## config.mk

```make
export PLATFORM = asap7
export DESIGN_NAME = pseg_counter_flat
export DESIGN_NICKNAME = d
export VERILOG_FILES = /design/src/rtl/pseg_counter_if.sv /design/src/rtl/pseg_counter.sv /design/src/flat_wrapper.sv
export SDC_FILE = /design/constraint.sdc
export NUM_CORES = 1
export LEC_CHECK = 0
export BUFFER_PORTS_ARGS = -buffer_cell BUFx2_ASAP7_75t_R
export CORE_MARGIN = 2.5
export CORE_UTILIZATION = 45
export CORNER = TC
export DETAILED_ROUTE_END_ITERATION = 7
export GPL_ROUTABILITY_DRIVEN = 0
export PLACE_DENSITY_LB_ADDON = 0.05
export SYNTH_ARGS = -nofsm -noshare
export SYNTH_HDL_FRONTEND = slang
export SYNTH_SLANG_ARGS = --single-unit
```

## constraint.sdc

```tcl
# times in ps, capacitances in fF
create_clock -name clk_i -period 250 [get_ports clk_i]
set_input_delay 12.5 -clock clk_i [delete_from_list [all_inputs] [get_ports clk_i]]
set_output_delay 12.5 -clock clk_i [all_outputs]
set_load 2 [all_outputs]
```

## src/rtl/pseg_counter_if.sv

```systemverilog
// Handshake bundle for pseg_counter: control/load inputs and count/status outputs.
interface pseg_counter_if #(
    parameter int unsigned WIDTH = 16
);
    logic             en_i;
    logic             load_i;
    logic [WIDTH-1:0] load_val_i;
    logic [WIDTH-1:0] value_o;
    logic             busy_o;
    logic             wrap_o;

    modport master (
        output en_i, load_i, load_val_i,
        input  value_o, busy_o, wrap_o
    );

    modport slave (
        input  en_i, load_i, load_val_i,
        output value_o, busy_o, wrap_o
    );
endinterface

```

## src/rtl/pseg_counter.sv

```systemverilog
// Pipelined binary up-counter: SEG-bit segments with registered carries between them,
// so the critical path is one SEG-bit increment regardless of WIDTH.
module pseg_counter #(
    parameter int unsigned WIDTH = 16,
    parameter int unsigned SEG   = 4
) (
    input logic          clk_i,
    input logic          rst_i,
    pseg_counter_if.slave bus
);
    localparam int unsigned NSEG = (WIDTH + SEG - 1) / SEG;
    localparam int unsigned TOPW = WIDTH - (NSEG - 1) * SEG;

    logic [WIDTH-1:0] value_q, value_d, seg_next;
    // Bit 0 is tied off: segment 0 is fed by en_i, and busy reduces cleanly to 0 when NSEG=1.
    logic [NSEG-1:0]  cin_q, cin_d;
    logic [NSEG-1:0]  inc, seg_carry;
    logic             wrap_q, wrap_d;

    assign inc = cin_q | NSEG'(bus.en_i);

    for (genvar k = 0; k < NSEG; k++) begin : g_seg
        localparam int unsigned SegW = (k == NSEG - 1) ? TOPW : SEG;
        logic [SegW-1:0] seg;
        assign seg                        = value_q[k*SEG +: SegW];
        assign seg_next[k*SEG +: SegW]    = inc[k] ? seg + SegW'(1) : seg;
        assign seg_carry[k]               = inc[k] & (&seg);
    end

    always_comb begin
        value_d = value_q;
        cin_d   = '0;
        wrap_d  = 1'b0;
        if (bus.load_i) begin
            // Load wins over en_i and drops any carries still in flight.
            value_d = bus.load_val_i;
        end else begin
            value_d = seg_next;
            cin_d   = seg_carry << 1;
            wrap_d  = seg_carry[NSEG-1];
        end
    end

    always_ff @(posedge clk_i or posedge rst_i) begin
        if (rst_i) begin
            value_q <= '0;
            cin_q   <= '0;
            wrap_q  <= 1'b0;
        end else begin
            value_q <= value_d;
            cin_q   <= cin_d;
            wrap_q  <= wrap_d;
        end
    end

    assign bus.value_o = value_q;
    assign bus.busy_o  = |cin_q;
    assign bus.wrap_o  = wrap_q;
endmodule

```

## src/flat_wrapper.sv

```systemverilog
// flat-port wrapper written by rule: the top's interface ports become plain ports
module pseg_counter_flat 
#(
    parameter int unsigned WIDTH = 16,
    parameter int unsigned SEG   = 4
)
  (clk_i, rst_i, bus_en_i, bus_load_i, bus_load_val_i, bus_value_o, bus_busy_o, bus_wrap_o);
  pseg_counter_if #(.WIDTH(WIDTH)) bus_i ();
  input logic clk_i;
  input logic rst_i;
  input wire logic [$bits(bus_i.en_i)-1:0] bus_en_i;
  input wire logic [$bits(bus_i.load_i)-1:0] bus_load_i;
  input wire logic [$bits(bus_i.load_val_i)-1:0] bus_load_val_i;
  output wire logic [$bits(bus_i.value_o)-1:0] bus_value_o;
  output wire logic [$bits(bus_i.busy_o)-1:0] bus_busy_o;
  output wire logic [$bits(bus_i.wrap_o)-1:0] bus_wrap_o;
  assign bus_i.en_i = bus_en_i;
  assign bus_i.load_i = bus_load_i;
  assign bus_i.load_val_i = bus_load_val_i;
  assign bus_value_o = bus_i.value_o;
  assign bus_busy_o = bus_i.busy_o;
  assign bus_wrap_o = bus_i.wrap_o;
  pseg_counter #(.WIDTH(WIDTH), .SEG(SEG)) u_core (.clk_i(clk_i), .rst_i(rst_i), .bus(bus_i));
endmodule
```

## asap7_excerpts/config.mk

```make
# Excerpt of asap7/config.mk
# The design's config.mk overrides what is set with ?=.
export DONT_USE_CELLS          = *x1p*_ASAP7* *xp*_ASAP7*
export DONT_USE_CELLS          += SDF* ICG*
export IO_PLACER_H             ?= M4
export IO_PLACER_V             ?= M5
export PLACE_DENSITY ?= 0.60
export MIN_ROUTING_LAYER       ?= M2
export MIN_CLK_ROUTING_LAYER   ?= M4
export MAX_ROUTING_LAYER       ?= M7
```

## asap7_excerpts/tech.lef

```lef
# Excerpt of asap7/lef/asap7_tech_1x_201209.lef
LAYER M2
  TYPE ROUTING ;
  DIRECTION HORIZONTAL ;
  WIDTH 0.018 ;
  PITCH 0.045 0.036 ;
END M2
LAYER M3
  TYPE ROUTING ;
  DIRECTION VERTICAL ;
  PITCH 0.036 ;
  WIDTH 0.018 ;
END M3
LAYER M4
  TYPE ROUTING ;
  DIRECTION HORIZONTAL ;
  PITCH 0.048 ;
  WIDTH 0.024 ;
END M4
LAYER M5
  TYPE ROUTING ;
  DIRECTION VERTICAL ;
  PITCH 0.048 ;
  WIDTH 0.024 ;
END M5
LAYER M6
  TYPE ROUTING ;
  DIRECTION HORIZONTAL ;
  PITCH 0.064 ;
  WIDTH 0.032 ;
END M6
LAYER M7
  TYPE ROUTING ;
  DIRECTION VERTICAL ;
  PITCH 0.064 ;
  WIDTH 0.032 ;
  TYPE ROUTING ;
  DIRECTION VERTICAL ;
END M7
# Excerpt of asap7/lef/asap7sc7p5t_28_R_1x_220121a.lef
SITE asap7sc7p5t
  CLASS CORE ;
  SIZE 0.054 BY 0.270 ;
END asap7sc7p5t
```

## asap7_excerpts/setRC.tcl

```tcl
# Excerpt of asap7/setRC.tcl
# Resistance in kohm and capacitance in fF, per um of wire. Final timing uses extracted values instead.
set_layer_rc -layer M2 -resistance 4.62311E-02 -capacitance 1.84542E-01
set_layer_rc -layer M3 -resistance 3.63251E-02 -capacitance 1.53955E-01
set_layer_rc -layer M4 -resistance 2.03083E-02 -capacitance 1.89434E-01
set_layer_rc -layer M5 -resistance 1.93005E-02 -capacitance 1.71593E-01
set_layer_rc -layer M6 -resistance 1.18619E-02 -capacitance 1.76146E-01
set_layer_rc -layer M7 -resistance 1.25311E-02 -capacitance 1.47030E-01
set_wire_rc -signal -resistance 3.23151E-02 -capacitance 1.73323E-01
set_wire_rc -clock -resistance 5.13971E-02 -capacitance 1.44549E-01
```

## asap7_excerpts/cells.lib

```liberty
/* Excerpt of the cell library that the flow read, with its values unchanged. It holds, for a
   selection of cell families, the type with the most instances after synthesis of the first run. It
   also covers part of the worst setup path after layout of the first run. Some of that path's arcs
   have their delay table, with only the index points near the path's slews and loads. Where several
   tables fit an arc's edges, the slowest sets its delay; tables that set no delay on this path are
   left out. Further tables are examples, with their first few index points only. Units and nominal
   conditions, the same in each file, are given once. Other cells, attributes and tables are
   omitted. */
/* asap7/lib/NLDM/asap7sc7p5t_AO_RVT_TT_nldm_211120.lib.gz */
library (asap7sc7p5t_AO_RVT_TT_nldm_211120) {
  delay_model : table_lookup;
  capacitive_load_unit (1,ff);
  leakage_power_unit : "1pW";
  time_unit : "1ps";
  voltage_unit : "1V";
  nom_temperature : 25;
  nom_voltage : 0.7;
  operating_conditions (PVT_0P7V_25C) {
    process : 1;
    temperature : 25;
    voltage : 0.7;
  }
  cell (AO21x1_ASAP7_75t_R) {
    area : 0.08748;
    leakage_power () {
      value : 121.333;
    }
    pin (Y) {
      direction : output;
      function : "(A1 * A2) + (B)";
    }
    pin (A1) {
      direction : input;
      capacitance : 0.556025;
      rise_capacitance : 0.556025;
      fall_capacitance : 0.547479;
    }
    pin (A2) {
      direction : input;
      capacitance : 0.57002;
      rise_capacitance : 0.57002;
      fall_capacitance : 0.56961;
    }
    pin (B) {
      direction : input;
      capacitance : 0.570737;
      rise_capacitance : 0.56451;
      fall_capacitance : 0.570737;
    }
  }
}
/* asap7/lib/NLDM/asap7sc7p5t_INVBUF_RVT_TT_nldm_220122.lib.gz */
library (asap7sc7p5t_INVBUF_RVT_TT_nldm_211120) {
  cell (INVx1_ASAP7_75t_R) {
    area : 0.04374;
    leakage_power () {
      value : 51.1588;
    }
    pin (Y) {
      direction : output;
      function : "!A";
    }
    pin (A) {
      direction : input;
      capacitance : 0.619928;
      rise_capacitance : 0.619928;
      fall_capacitance : 0.619647;
    }
  }
}
/* asap7/lib/NLDM/asap7sc7p5t_OA_RVT_TT_nldm_211120.lib.gz */
library (asap7sc7p5t_OA_RVT_TT_nldm_211120) {
  lu_table_template (delay_template_7x7_x1) {
    variable_1 : input_net_transition;
    variable_2 : total_output_net_capacitance;
  }
  cell (OA211x2_ASAP7_75t_R) {
    area : 0.11664;
    pin (Y) {
      direction : output;
      function : "(A1 * B * C) + (A2 * B * C)";
      timing () {
        related_pin : "C";
        timing_sense : positive_unate;
        timing_type : combinational;
        when : "(A1 * A2 * B)";
        cell_fall (delay_template_7x7_x1) {
          index_1 ("10, 20");
          index_2 ("1.44, 2.88");
          values ( \
            "38.6479, 42.7264", \
            "42.104, 46.1781" \
          );
        }
      }
    }
    pin (A1) {
      direction : input;
      capacitance : 0.488092;
      rise_capacitance : 0.483123;
      fall_capacitance : 0.488092;
    }
    pin (A2) {
      direction : input;
      capacitance : 0.516908;
      rise_capacitance : 0.516651;
      fall_capacitance : 0.516908;
    }
    pin (B) {
      direction : input;
      capacitance : 0.393812;
      rise_capacitance : 0.393812;
      fall_capacitance : 0.387549;
    }
    pin (C) {
      direction : input;
      capacitance : 0.404454;
      rise_capacitance : 0.404454;
      fall_capacitance : 0.395856;
    }
  }
}
/* asap7/lib/NLDM/asap7sc7p5t_SEQ_RVT_TT_nldm_220123.lib */
library (asap7sc7p5t_SEQ_RVT_TT_nldm_220123) {
  lu_table_template (delay_template_7x7) {
    variable_1 : input_net_transition;
    variable_2 : total_output_net_capacitance;
  }
  power_lut_template (passive_power_template_7x1) {
    variable_1 : input_transition_time;
  }
  cell (DFFASRHQNx1_ASAP7_75t_R) {
    area : 0.37908;
    leakage_power () {
      value : 288.555;
    }
    pin (QN) {
      direction : output;
      function : "IQN";
      timing () {
        related_pin : "CLK";
        timing_sense : non_unate;
        timing_type : rising_edge;
        cell_fall (delay_template_7x7) {
          index_1 ("20, 40");
          index_2 ("2.88, 5.76");
          values ( \
            "72.3062, 85.7377", \
            "77.9739, 91.4094" \
          );
        }
      }
    }
    pin (CLK) {
      direction : input;
      capacitance : 0.462899;
      rise_capacitance : 0.462899;
      fall_capacitance : 0.461096;
      internal_power () {
        when : "(!D * !RESETN * !SETN * !QN)";
        rise_power (passive_power_template_7x1) {
          index_1 ("5, 10");
          values ( \
            "0.267014, 0.264108" \
          );
        }
      }
    }
    pin (D) {
      direction : input;
      capacitance : 0.561679;
      rise_capacitance : 0.561679;
      fall_capacitance : 0.558755;
    }
    pin (RESETN) {
      direction : input;
      capacitance : 0.73979;
      rise_capacitance : 0.73979;
      fall_capacitance : 0.737324;
    }
    pin (SETN) {
      direction : input;
      capacitance : 1.07945;
      rise_capacitance : 1.07724;
      fall_capacitance : 1.07945;
    }
    ff (IQN,IQNN) {
      clear : "!SETN";
      clocked_on : "CLK";
      next_state : "!D";
      preset : "!RESETN";
    }
  }
}
/* asap7/lib/NLDM/asap7sc7p5t_SIMPLE_RVT_TT_nldm_211120.lib.gz */
library (asap7sc7p5t_SIMPLE_RVT_TT_nldm_211120) {
  lu_table_template (delay_template_7x7_x1) {
    variable_1 : input_net_transition;
    variable_2 : total_output_net_capacitance;
  }
  cell (OR3x1_ASAP7_75t_R) {
    area : 0.08748;
    pin (Y) {
      direction : output;
      function : "(A) + (B) + (C)";
      timing () {
        related_pin : "C";
        timing_sense : positive_unate;
        timing_type : combinational;
        cell_fall (delay_template_7x7_x1) {
          index_1 ("10, 20, 40");
          index_2 ("0.72, 1.44");
          values ( \
            "29.074, 32.6708", \
            "31.1625, 34.7543", \
            "34.8504, 38.4776" \
          );
        }
      }
    }
    pin (A) {
      direction : input;
      capacitance : 0.591509;
      rise_capacitance : 0.591509;
      fall_capacitance : 0.589412;
    }
    pin (B) {
      direction : input;
      capacitance : 0.553062;
      rise_capacitance : 0.541743;
      fall_capacitance : 0.553062;
    }
    pin (C) {
      direction : input;
      capacitance : 0.553348;
      rise_capacitance : 0.540973;
      fall_capacitance : 0.553348;
    }
  }
  cell (OR4x1_ASAP7_75t_R) {
    area : 0.10206;
    pin (Y) {
      direction : output;
      function : "(A) + (B) + (C) + (D)";
      timing () {
        related_pin : "A";
        timing_sense : positive_unate;
        timing_type : combinational;
        cell_fall (delay_template_7x7_x1) {
          index_1 ("40, 80, 160");
          index_2 ("1.44, 2.88");
          values ( \
            "44.657, 51.1899", \
            "53.5045, 60.4767", \
            "66.7744, 73.6248" \
          );
        }
      }
    }
    pin (A) {
      direction : input;
      capacitance : 0.596175;
      rise_capacitance : 0.596175;
      fall_capacitance : 0.592498;
    }
    pin (B) {
      direction : input;
      capacitance : 0.551855;
      rise_capacitance : 0.541074;
      fall_capacitance : 0.551855;
    }
    pin (C) {
      direction : input;
      capacitance : 0.547777;
      rise_capacitance : 0.537029;
      fall_capacitance : 0.547777;
    }
    pin (D) {
      direction : input;
      capacitance : 0.567232;
      rise_capacitance : 0.554792;
      fall_capacitance : 0.567232;
    }
  }
}
```

Use of the excerpt's cells after synthesis of the first run:

Instances and area
* INVx1: count 25, total area 1.094 µm²
* DFFASRHQNx1: count 20, total area 7.582 µm²
* AO21x1: count 11, total area 0.962 µm²
* OR3x1: count 6, total area 0.525 µm²
* OR4x1: count 4, total area 0.408 µm²
* OA211x2: count 3, total area 0.350 µm²
* types not in the excerpt (15): count 38, total area 4.666 µm²
* total: count 107, total area 15.586 µm²

Slew, load and delay along the final worst setup path of the first run:

With extracted wires. A load is pins plus wire; the timer also models wire resistance, so a delay can differ from the table's value at that load.

* path type: flip-flop to flip-flop
* clock arrival at the launching flip-flop: 45.7 ps

Arcs
* DFFASRHQNx1: pins CLK to QN, edges rise to fall, wire delay to the input 0.0 ps, input slew 33.0 ps, output load 4.46 fF, cell delay 83.0 ps, output arrival 128.7 ps
* OR4x1: pins A to Y, edges fall to fall, wire delay to the input 0.6 ps, input slew 51.1 ps, output load 1.78 fF, cell delay 48.7 ps, output arrival 178.0 ps
* OR3x1: pins C to Y, edges fall to fall, wire delay to the input 0.1 ps, input slew 22.4 ps, output load 1.23 fF, cell delay 34.1 ps, output arrival 212.2 ps
* OA211x2: pins C to Y, edges fall to fall, wire delay to the input 0.1 ps, input slew 15.9 ps, output load 0.61 fF, cell delay 38.3 ps, output arrival 250.6 ps

* arrival: 250.6 ps
* required time: 292.6 ps
* setup slack: 42.0 ps

==> key figures, run 1 <==
Critical path
  – Critical path fanouts, max: 5
  – R2r setup slk: 42 ps
  – Worst EP arrival: about 250 ps
  – Crit-path cells: OR4x1 -> OR3x1 -> OA211x2
  – WS Path Type: reg2reg
  – Crit path required time: 293 ps
  – Slowest cell on the critical path: DFFASRHQNx1
  – FF-to-FF End: u_core.bus.value_o[11]
  – CP Capture Type: flop
  – Crit path largest cell delay: about 83 ps
  – RR Startpoint: u_core.cin_q[2]
  – FF-to-FF path depth: 3
  – CP startpoint kind: flop

GRT
  – Pin count of the biggest net entering global routing: 21
  – Vias in the first global route: about 1200
  – Total track usage: between 3 and 4%
  – First-pass GRT wire length: roughly 580 µm
  – GRT Residual Overflow: 0

CTS
  – PostCTS Resize Cnt: 0
  – TritonCTS buffer count: 3
  – Hold Buf Count CTS: 21
  – Clock-pin slew on the worst setup and hold paths: between 30 and 40 ps
  – Htree depth: 1
  – # clock sinks: 20
  – Setup Buffers After CTS: 0
  – Clock root buffer: BUFx2
  – CTS tree: done
  – Clock Latency Late Sink: about 46 ps
  – CTS max path bufs: 2

Synth
  – Xor and xnor area share after synthesis: a little over 6%
  – Yosys top cell area share: between 40% and 50%
  – Register area share after synthesis: between 40% and 50%
  – Adder-cell share of the synthesized area: 0%
  – Post-synthesis compound-gate area fraction: between 15 and 20%
  – Synth area leaders: DFFASRHQNx1 49%, INVx1 7.0%, AO21x1 6.2%
  – Post-Synthesis Cell Area: 15.6 µm²
  – FF+latch count, synth: 20
  – Yosys top cell by area: DFFASRHQNx1
  – Mapped Cells: 107
  – Warning count from the yosys run: 1
  – Simple-gate area share of the yosys netlist: between 20% and 30%
  – Netlist cell types: 21
  – Main combinational cell family by area after synthesis: simple AND/OR/NAND/NOR gates
  – Synthesized area per cell: around 0.15 µm²

Power and ir drop
  – Power density cells: between 8000 and 9000 nW/µm²
  – Peak supply drop: roughly 4.7 mV
  – Total design power: approximately 180 µW
  – P_leak: roughly 0.014 µW

Hold path
  – Min-Delay Endpoint: u_core.bus.value_o[3]
  – Hold crit path type: in2reg
  – HP Start: bus_load_val_i[3]
  – Hold depth: 4

Floorplanning
  – Die ar.: ~120 µm²
  – Core Box Area: between 30 and 40 µm²
  – Rows: 21
  – Die H: 10.9 µm
  – Starting Density: a little under half
  – Chip Width: between 10 and 15 µm
  – # IOs: 38

Drt
  – Final wirelength: 353 µm
  – M2 WL: ~140 µm
  – Drt wl/cell: 1.53 µm
  – DRC: 0
  – TritonRoute pass-1 iters: 2
  – Vias per cell: ~5.2
  – M4 wire len: between 30 and 40 µm
  – Vias: about 1200
  – Initial DRC count: 20
  – WL M3: 153 µm
  – Highest metal used: M5
  – Post-route ant nets: 0

STA
  – WHS: around 2.0 ps
  – Finish-stage setup viols: 0
  – Final Critical Period: about 210 ps
  – Setup TNS: 0 ps
  – Final Max Tran Viols: 0
  – RSZ-0062 raised after global routing: false
  – Worst slew pin tran: 172 ps
  – Final Cycle Share: a little over four fifths
  – Fin. Hold Viols: 0
  – Clk_skew: ~3.4 ps
  – Highest Clock Rate: 4.81 GHz
  – Max-slew headroom: between 40% and 50%

Final layout
  – ANT cells: 0
  – Area delta synth->final: 42.3%
  – Final #Nets: 210
  – Share of cells above drive strength 1: 46.3%

Placement
  – DP Wirelength: approximately 280 µm
  – Port buffer count: 37

Run
  – Max cap viols: 0

Outcome
  – Status: finished, final reports clean
final cells by class:
type	count	area, µm²
clock buffer	3	0.219
fill	189	10.9
inverter	25	1.09
multi-input combinational	58	6.62
sequential	20	7.58
tap	42	1.22
tie	20	0.875
timing repair buffer	62	4.56
power breakdown:
part           switching [µW]  internal [µW]
logic                    26.2           30.8
registers                8.51           79.0
clock network            27.8           12.6
total                    62.5            122
through the flow:
| step | worst slack (ps) | util [%] | cell area [µm²] | std cells |
|---|---|---|---|---|
| 2_1_floorplan | 50.6 | - | 16.4 | 126 |
| 3_3_place_gp | 48.5 | 61.6 | 20.4 | 205 |
| 3_5_place_dp | 45.5 | 61.6 | 20.4 | 205 |
| 4_1_cts | 41.7 | 66.8 | 22.1 | 229 |
| 5_1_grt | 36.2 | 67.1 | 22.2 | 230 |
| 6_report | 42.0 | 67.1 | 22.2 | 230 |
cell usage after synthesis (all sizes together):
| cell type | n |
|---|---|
| INV | 25 |
| DFFASRHQN | 20 |
| AO21 | 11 |
| AND2 | 10 |
| OR3 | 6 |
| AND3 | 4 |
| OR4 | 4 |
| BUF | 3 |
| NAND3 | 3 |
| OA211 | 3 |
| OAI21 | 3 |
| XNOR2 | 3 |
| XOR2 | 3 |
| AO31 | 2 |
| NAND2 | 2 |
| AND5 | 1 |
| AO22 | 1 |
| AOI221 | 1 |
| NOR2 | 1 |
| TIEHI | 1 |
metal layers:
layer	up-vias	global-route usage, %
M1	487	-
M2	626	7.57
M3	61	6.53
M4	22	2.09
M5	0	2.13
M6	0	0
M7	-	0
kinds of logic after synthesis:
kind of cell / Yosys count
buf+inv: 28
compound gates: 21
flops: 20
simple gates: 31
other cells: 1
xor+xnor: 6
worst max path at each step:
stage	from	endpoint	slack, ps
after global placement	u_core.bus.value_o[12]	u_core.bus.value_o[15]	49
after global routing	u_core.cin_q[2]	u_core.bus.value_o[11]	36
after detailed placement	u_core.bus.value_o[12]	u_core.bus.value_o[15]	45
final	u_core.cin_q[2]	u_core.bus.value_o[11]	42
after CTS	u_core.cin_q[2]	u_core.bus.value_o[11]	42
after floorplan	u_core.cin_q[3]	u_core.bus.value_o[15]	51
layout by cell type, fill, tap and decap left out, drive strengths merged:
master,n
INV,25
AND2,10
DFFASRHQN,20
AO22,1
TIEHI,20
XOR2,3
OAI21,3
OA211,3
NAND2,2
AND5,1
AND3,4
NAND3,3
BUF,65
XNOR2,3
AO21,11
NOR2,1
AOI221,1
OR4,4
AO31,2
OR3,6
worst max-delay path, delay by kind of cell (launching register included):
kind / cells / cell delay (ps)
AOI/OAI and AO/OA: 1 / 38
DFF: 1 / 83
and+or+nand+nor: 2 / 83
flip-flops by register name (all words and copies together) (netlist names):
name / flops
u_core.cin_q: 3
u_core.bus.value_o: 16
u_core.bus.wrap_o: 1
Power figures use the tool's default switching activity.
==> run 2, diff against run 1 <==
clock period = 180 ps   (was 250 ps; I/O delays follow)
==> key figures, run 2 (synthesis gave the netlist of run 1 again) <==
Final layout
  – Largest register FFs: 16
  – Most common cell after layout, fill and taps aside: BUFx2
  – Commonest cells after routing, fill and taps aside: 55 x BUFx2, 30 x BUFx3, 20 x DFFASRHQNx1, 20 x TIEHIx1, 16 x INVx1
  – Layout fillers: 161
  – Non-filler cells, final: 262
  – Area delta synth->final: 66.4%
  – Share of cells above drive strength 1: between 50% and 60%
  – Final #Nets: approximately 240
  – ANT cells: 0
  – Multi-input logic area: around 6.6 µm²
  – Register area: 7.58 µm²

Power and ir drop
  – Psw: between 90 and 100 µW
  – Peak supply drop: 8.00 mV
  – Internal: approximately 210 µW
  – Total design power: roughly 310 µW
  – Power density cells: ~12000 nW/µm²
  – Switching portion of total power: between 30% and 40%
  – Comb power frac: 37.1%
  – Clock network fraction of total power: roughly 25%
  – P_leak: around 0.020 µW
  – Seq pwr share: about two fifths

CTS
  – Htree depth: 1
  – # clock sinks: 20
  – TritonCTS buffer count: 3
  – Clock-pin slew on the worst setup and hold paths: around 34 ps
  – Clock root buffer: BUFx2
  – Clock Latency Late Sink: approximately 46 ps
  – CTS tree: done
  – CTS max path bufs: 2

Critical path
  – CP startpoint kind: flop
  – WS Path Type: reg2reg
  – Critical path fanouts, max: 3
  – Crit path required time: 226 ps
  – Worst EP arrival: roughly 250 ps
  – CP Capture Type: flop

Drt
  – Drt wl/cell: around 1.5 µm
  – Initial DRC count: 9
  – Final wirelength: roughly 400 µm
  – Post-route ant nets: 0
  – TritonRoute pass-1 iters: 2
  – Vias: approximately 1400
  – Vias per cell: ~5.2
  – DRC: 0

GRT
  – Total track usage: a little under 4%
  – Pin count of the biggest net entering global routing: 21
  – Vias in the first global route: 1281
  – GR peak layer: M3
  – GRT Residual Overflow: 0
  – M3 Use GR: roughly 8%
  – First-pass GRT wire length: a little over 600 µm
  – Grt M2 use: around 7.6%
  – M4 Use GR: under 10%

Floorplanning
  – Rows: 21
  – Starting Density: between 40% and 50%
  – Core Box Area: 33.1 µm²
  – Chip Width: 10.9 µm
  – # IOs: 38
  – Die H: approximately 11 µm
  – Die ar.: between 100 and 150 µm²

STA
  – Finish-stage setup viols: 11
  – RSZ-0062 raised after global routing: true
  – Highest Clock Rate: 4.94 GHz
  – Worst slew pin tran: between 60 and 70 ps
  – WHS: ~3.5 ps
  – Final Critical Period: between 200 and 250 ps
  – Final Cycle Share: 113%
  – Fin. Hold Viols: 0
  – Max-slew headroom: between 80% and 90%
  – Setup WS post-layout: -22.5 ps
  – Clk_skew: 3.53 ps
  – Final Max Tran Viols: 0

Hold path
  – Hold crit path type: in2reg

Placement
  – Cells after DPL: 219
  – DP Wirelength: roughly 290 µm
  – Placement Setup Slack: -12.6 ps
  – Port buffer count: 37

Run
  – Max cap viols: 0

Outcome
  – Failing checks: negative setup slack
  – Status: complete, but fails checks
-- run 2: what timing repair did --
action                                  in CTS  in global routing
endpoints found under the setup margin      14                 26
pin swaps                                    2                  5
resized for setup                            9                 20
hold buffers                                24                  1
endpoints found under the hold margin       37                  3
setup buffers                               10                  4
-- run 2: worst paths after layout --
path | startpoint | endpoint | slack, ps | depth (start not counted)
setup / recovery | u_core.cin_q[2] | u_core.bus.value_o[11] | -23 | 4
hold / removal | bus_load_val_i[2] | u_core.bus.value_o[2] | 3 | 4
setup reg to reg | u_core.cin_q[2] | u_core.bus.value_o[11] | -23 | 4
hold reg to reg | u_core.bus.value_o[15] | u_core.bus.wrap_o | 74 | 2
max in group asynchronous | rst_i | u_core.bus.value_o[2] | 139 | 5
min in group asynchronous | rst_i | u_core.bus.value_o[10] | 17 | 5
-- run 2: critical path, cell delays in order, from the launching register on --
cell and delay [ps]:
DFFASRHQNx1 67, BUFx3 26, OR4x1 39, OR3x1 34, OA211x2 37
-- run 2: metrics by stage --
stage          utilization, %  setup TNS, ps  area (µm²)
2_1_floorplan               -          -48.3        16.4
3_3_place_gp             65.4          -28.6        21.6
3_5_place_dp             65.4          -38.3        21.6
4_1_cts                  75.1          -80.4        24.8
5_1_grt                  78.4           -207        25.9
6_report                 78.4           -119        25.9
-- run 2: per-layer routing --
| metal | wire, µm | vias up |
|---|---|---|
| M7 | 0 | - |
| M6 | 0 | 0 |
| M5 | 16 | 0 |
| M4 | 55 | 18 |
| M3 | 191 | 79 |
| M2 | 132 | 712 |
| M1 | - | 550 |
-- run 2: layout make-up --
type                            count  area share, %
Clock buffer                        4           1.52
Inverter                           25           4.72
Multi-Input combinational cell     58           25.5
Sequential cell                    20           29.2
Tap cell                           42           4.72
Tie cell                           20           3.37
Timing Repair Buffer               93           30.9
-- run 2: power by group through the flow --
stage | clock network (µW) | logic (µW) | registers, µW
4_1_cts | 76.7 | 106 | 118
6_report | 76.3 | 114 | 118
5_1_grt | 82.1 | 120 | 119
3_3_place_gp | 0 | 84.3 | 121
3_5_place_dp | 0 | 85.2 | 122
2_1_floorplan | 0 | 48.1 | 123
==> run 3, diff against run 2 <==
CTS_CLUSTER_DIAMETER = 15   (was unset)
PLACE_DENSITY = 0.85   (was unset)
PLACE_DENSITY_LB_ADDON = unset   (was 0.05)
==> key figures, run 3 (synthesis gave the netlist of run 1 again) <==
Final layout
  – ANT cells: 0
  – Commonest cells after routing, fill and taps aside: 53 x BUFx2, 28 x BUFx3, 20 x DFFASRHQNx1, 20 x TIEHIx1, 17 x INVx1
  – Share of cells above drive strength 1: roughly 57%
  – Non-filler cells, final: roughly 260
  – Final #Nets: 236
  – Largest register FFs: 16
  – Area delta synth->final: 63.7%
  – Most common cell after layout, fill and taps aside: BUFx2

STA
  – Worst slew pin tran: 170 ps
  – Highest Clock Rate: roughly 4.7 GHz
  – Final Critical Period: roughly 210 ps
  – Finish-stage setup viols: 11
  – Final Cycle Share: 118%
  – Final Max Tran Viols: 0
  – Clk_skew: approximately 4.5 ps
  – Setup WS post-layout: -32.7 ps
  – Fin. Hold Viols: 0
  – WHS: 1.33 ps
  – Setup TNS: -147 ps
  – RSZ-0062 raised after global routing: true
  – Max-slew headroom: between 40% and 50%

CTS
  – Clock-pin slew on the worst setup and hold paths: approximately 35 ps
  – Htree depth: 1
  – TritonCTS buffer count: 3
  – CTS max path bufs: 2
  – Clock root buffer: BUFx2
  – CTS tree: done
  – # clock sinks: 20
  – Clock Latency Late Sink: 47 ps

Floorplanning
  – Chip Width: between 10 and 15 µm
  – Die H: 10.9 µm
  – # IOs: 38
  – Rows: 21
  – Die ar.: ~120 µm²
  – Starting Density: about 47%
  – Core Box Area: roughly 33 µm²

Power and ir drop
  – Power density cells: ~12000 nW/µm²
  – P_leak: a little under 0.02 µW
  – Peak supply drop: 9.27 mV

Critical path
  – Worst EP arrival: 204 ps
  – WS Path Type: reg2out
  – CP startpoint kind: flop
  – FF-to-FF path depth: 6
  – CP Capture Type: primary output
  – Critical path fanouts, max: 2
  – Crit path required time: roughly 170 ps

Outcome
  – Failing checks: negative setup slack
  – Status: complete, but fails checks

GRT
  – Vias in the first global route: around 1400
  – Pin count of the biggest net entering global routing: 21
  – Total track usage: 4.28%
  – GRT Residual Overflow: 0
  – First-pass GRT wire length: between 600 and 700 µm

Placement
  – DP Wirelength: between 300 and 400 µm
  – Port buffer count: 37
  – Cells after DPL: 216
  – Placement Setup Slack: -18.7 ps

Drt
  – Final wirelength: approximately 420 µm
  – Drt wl/cell: 1.62 µm
  – Vias: between 1000 and 1500
  – TritonRoute pass-1 iters: 2
  – Post-route ant nets: 0
  – Vias per cell: ~5.3
  – DRC: 0
  – Initial DRC count: 25

Run
  – Max cap viols: 0

Hold path
  – Hold depth: 4
  – Hold crit path type: in2reg
==> run 3: cell count changes in the layout (fill, tap and decap cells not counted) <==
cell | previous run | this run
BUFx2 | 55 | 53
BUFx3 | 30 | 28
BUFx6f | 11 | 10
INVx1 | 16 | 17
INVx2 | 9 | 8
NOR2x1 | 1 | 0
NOR2x2 | 0 | 1
==> run 3: area by class of cell <==
cell class	count	area, µm²
Tie cell	20	0.875
Multi-Input combinational cell	58	6.68
Inverter	25	1.21
Clock buffer	4	0.394
Tap cell	42	1.22
Timing Repair Buffer	88	7.55
Fill cell	156	7.55
Sequential cell	20	7.58
==> run 3: repair_timing <==
item | CTS | global route
endpoints found under the setup margin | 14 | 22
hold buffers | 23 | 0
pin swaps | 9 | 4
endpoints found under the hold margin | 37 | 0
gates resized for setup | 10 | 18
setup buffers | 12 | 2
==> run 3: report_power, final <==
group / total, µW / internal (µW) / switching, µW
combinational: 113 / 64.1 / 48.4
clock: 75.9 / 35.8 / 40.1
sequential: 118 / 110 / 8.37
total: 306 / 210 / 96.8
==> run 3: path summary, 6_finish.rpt <==
check,startpoint,end,slack (ps)
worst min-delay path,bus_load_val_i[2],u_core.bus.value_o[2],1
worst max register to register,u_core.cin_q[2],u_core.bus.value_o[9],-20
max in group asynchronous,rst_i,u_core.bus.value_o[12],133
worst min register to register,u_core.bus.value_o[15],u_core.bus.wrap_o,74
min in group asynchronous,rst_i,u_core.bus.value_o[8],14
worst max-delay path,u_core.cin_q[2],bus_busy_o,-33
==> run 3: through the flow <==
step / utilization, % / total power (µW) / cell area [µm²]
finish: 77.2 / 306 / 25.5
global route: 77.2 / 318 / 25.5
global placement: 64.5 / 203 / 21.3
detailed placement: 64.5 / 205 / 21.3
floorplan: - / 171 / 16.4
CTS: 74.9 / 298 / 24.8
==> run 3: critical path, stage by stage, from the launching register on <==
cell and delay, ps:
DFFASRHQNx1 67, BUFx3 24, BUFx6f 16, AND3x1 23
INVx1 8, BUFx3 19
==> run 3: layer usage <==
layer	share of wire, %	vias up	track usage, %	routed length, µm
M5	3.4	0	1.39	14
M3	47	86	8.20	198
M1	-	540	-	-
M7	0	-	0	0
M6	0	0	0	0
M2	35	715	8.58	148
M4	13	20	2.79	56
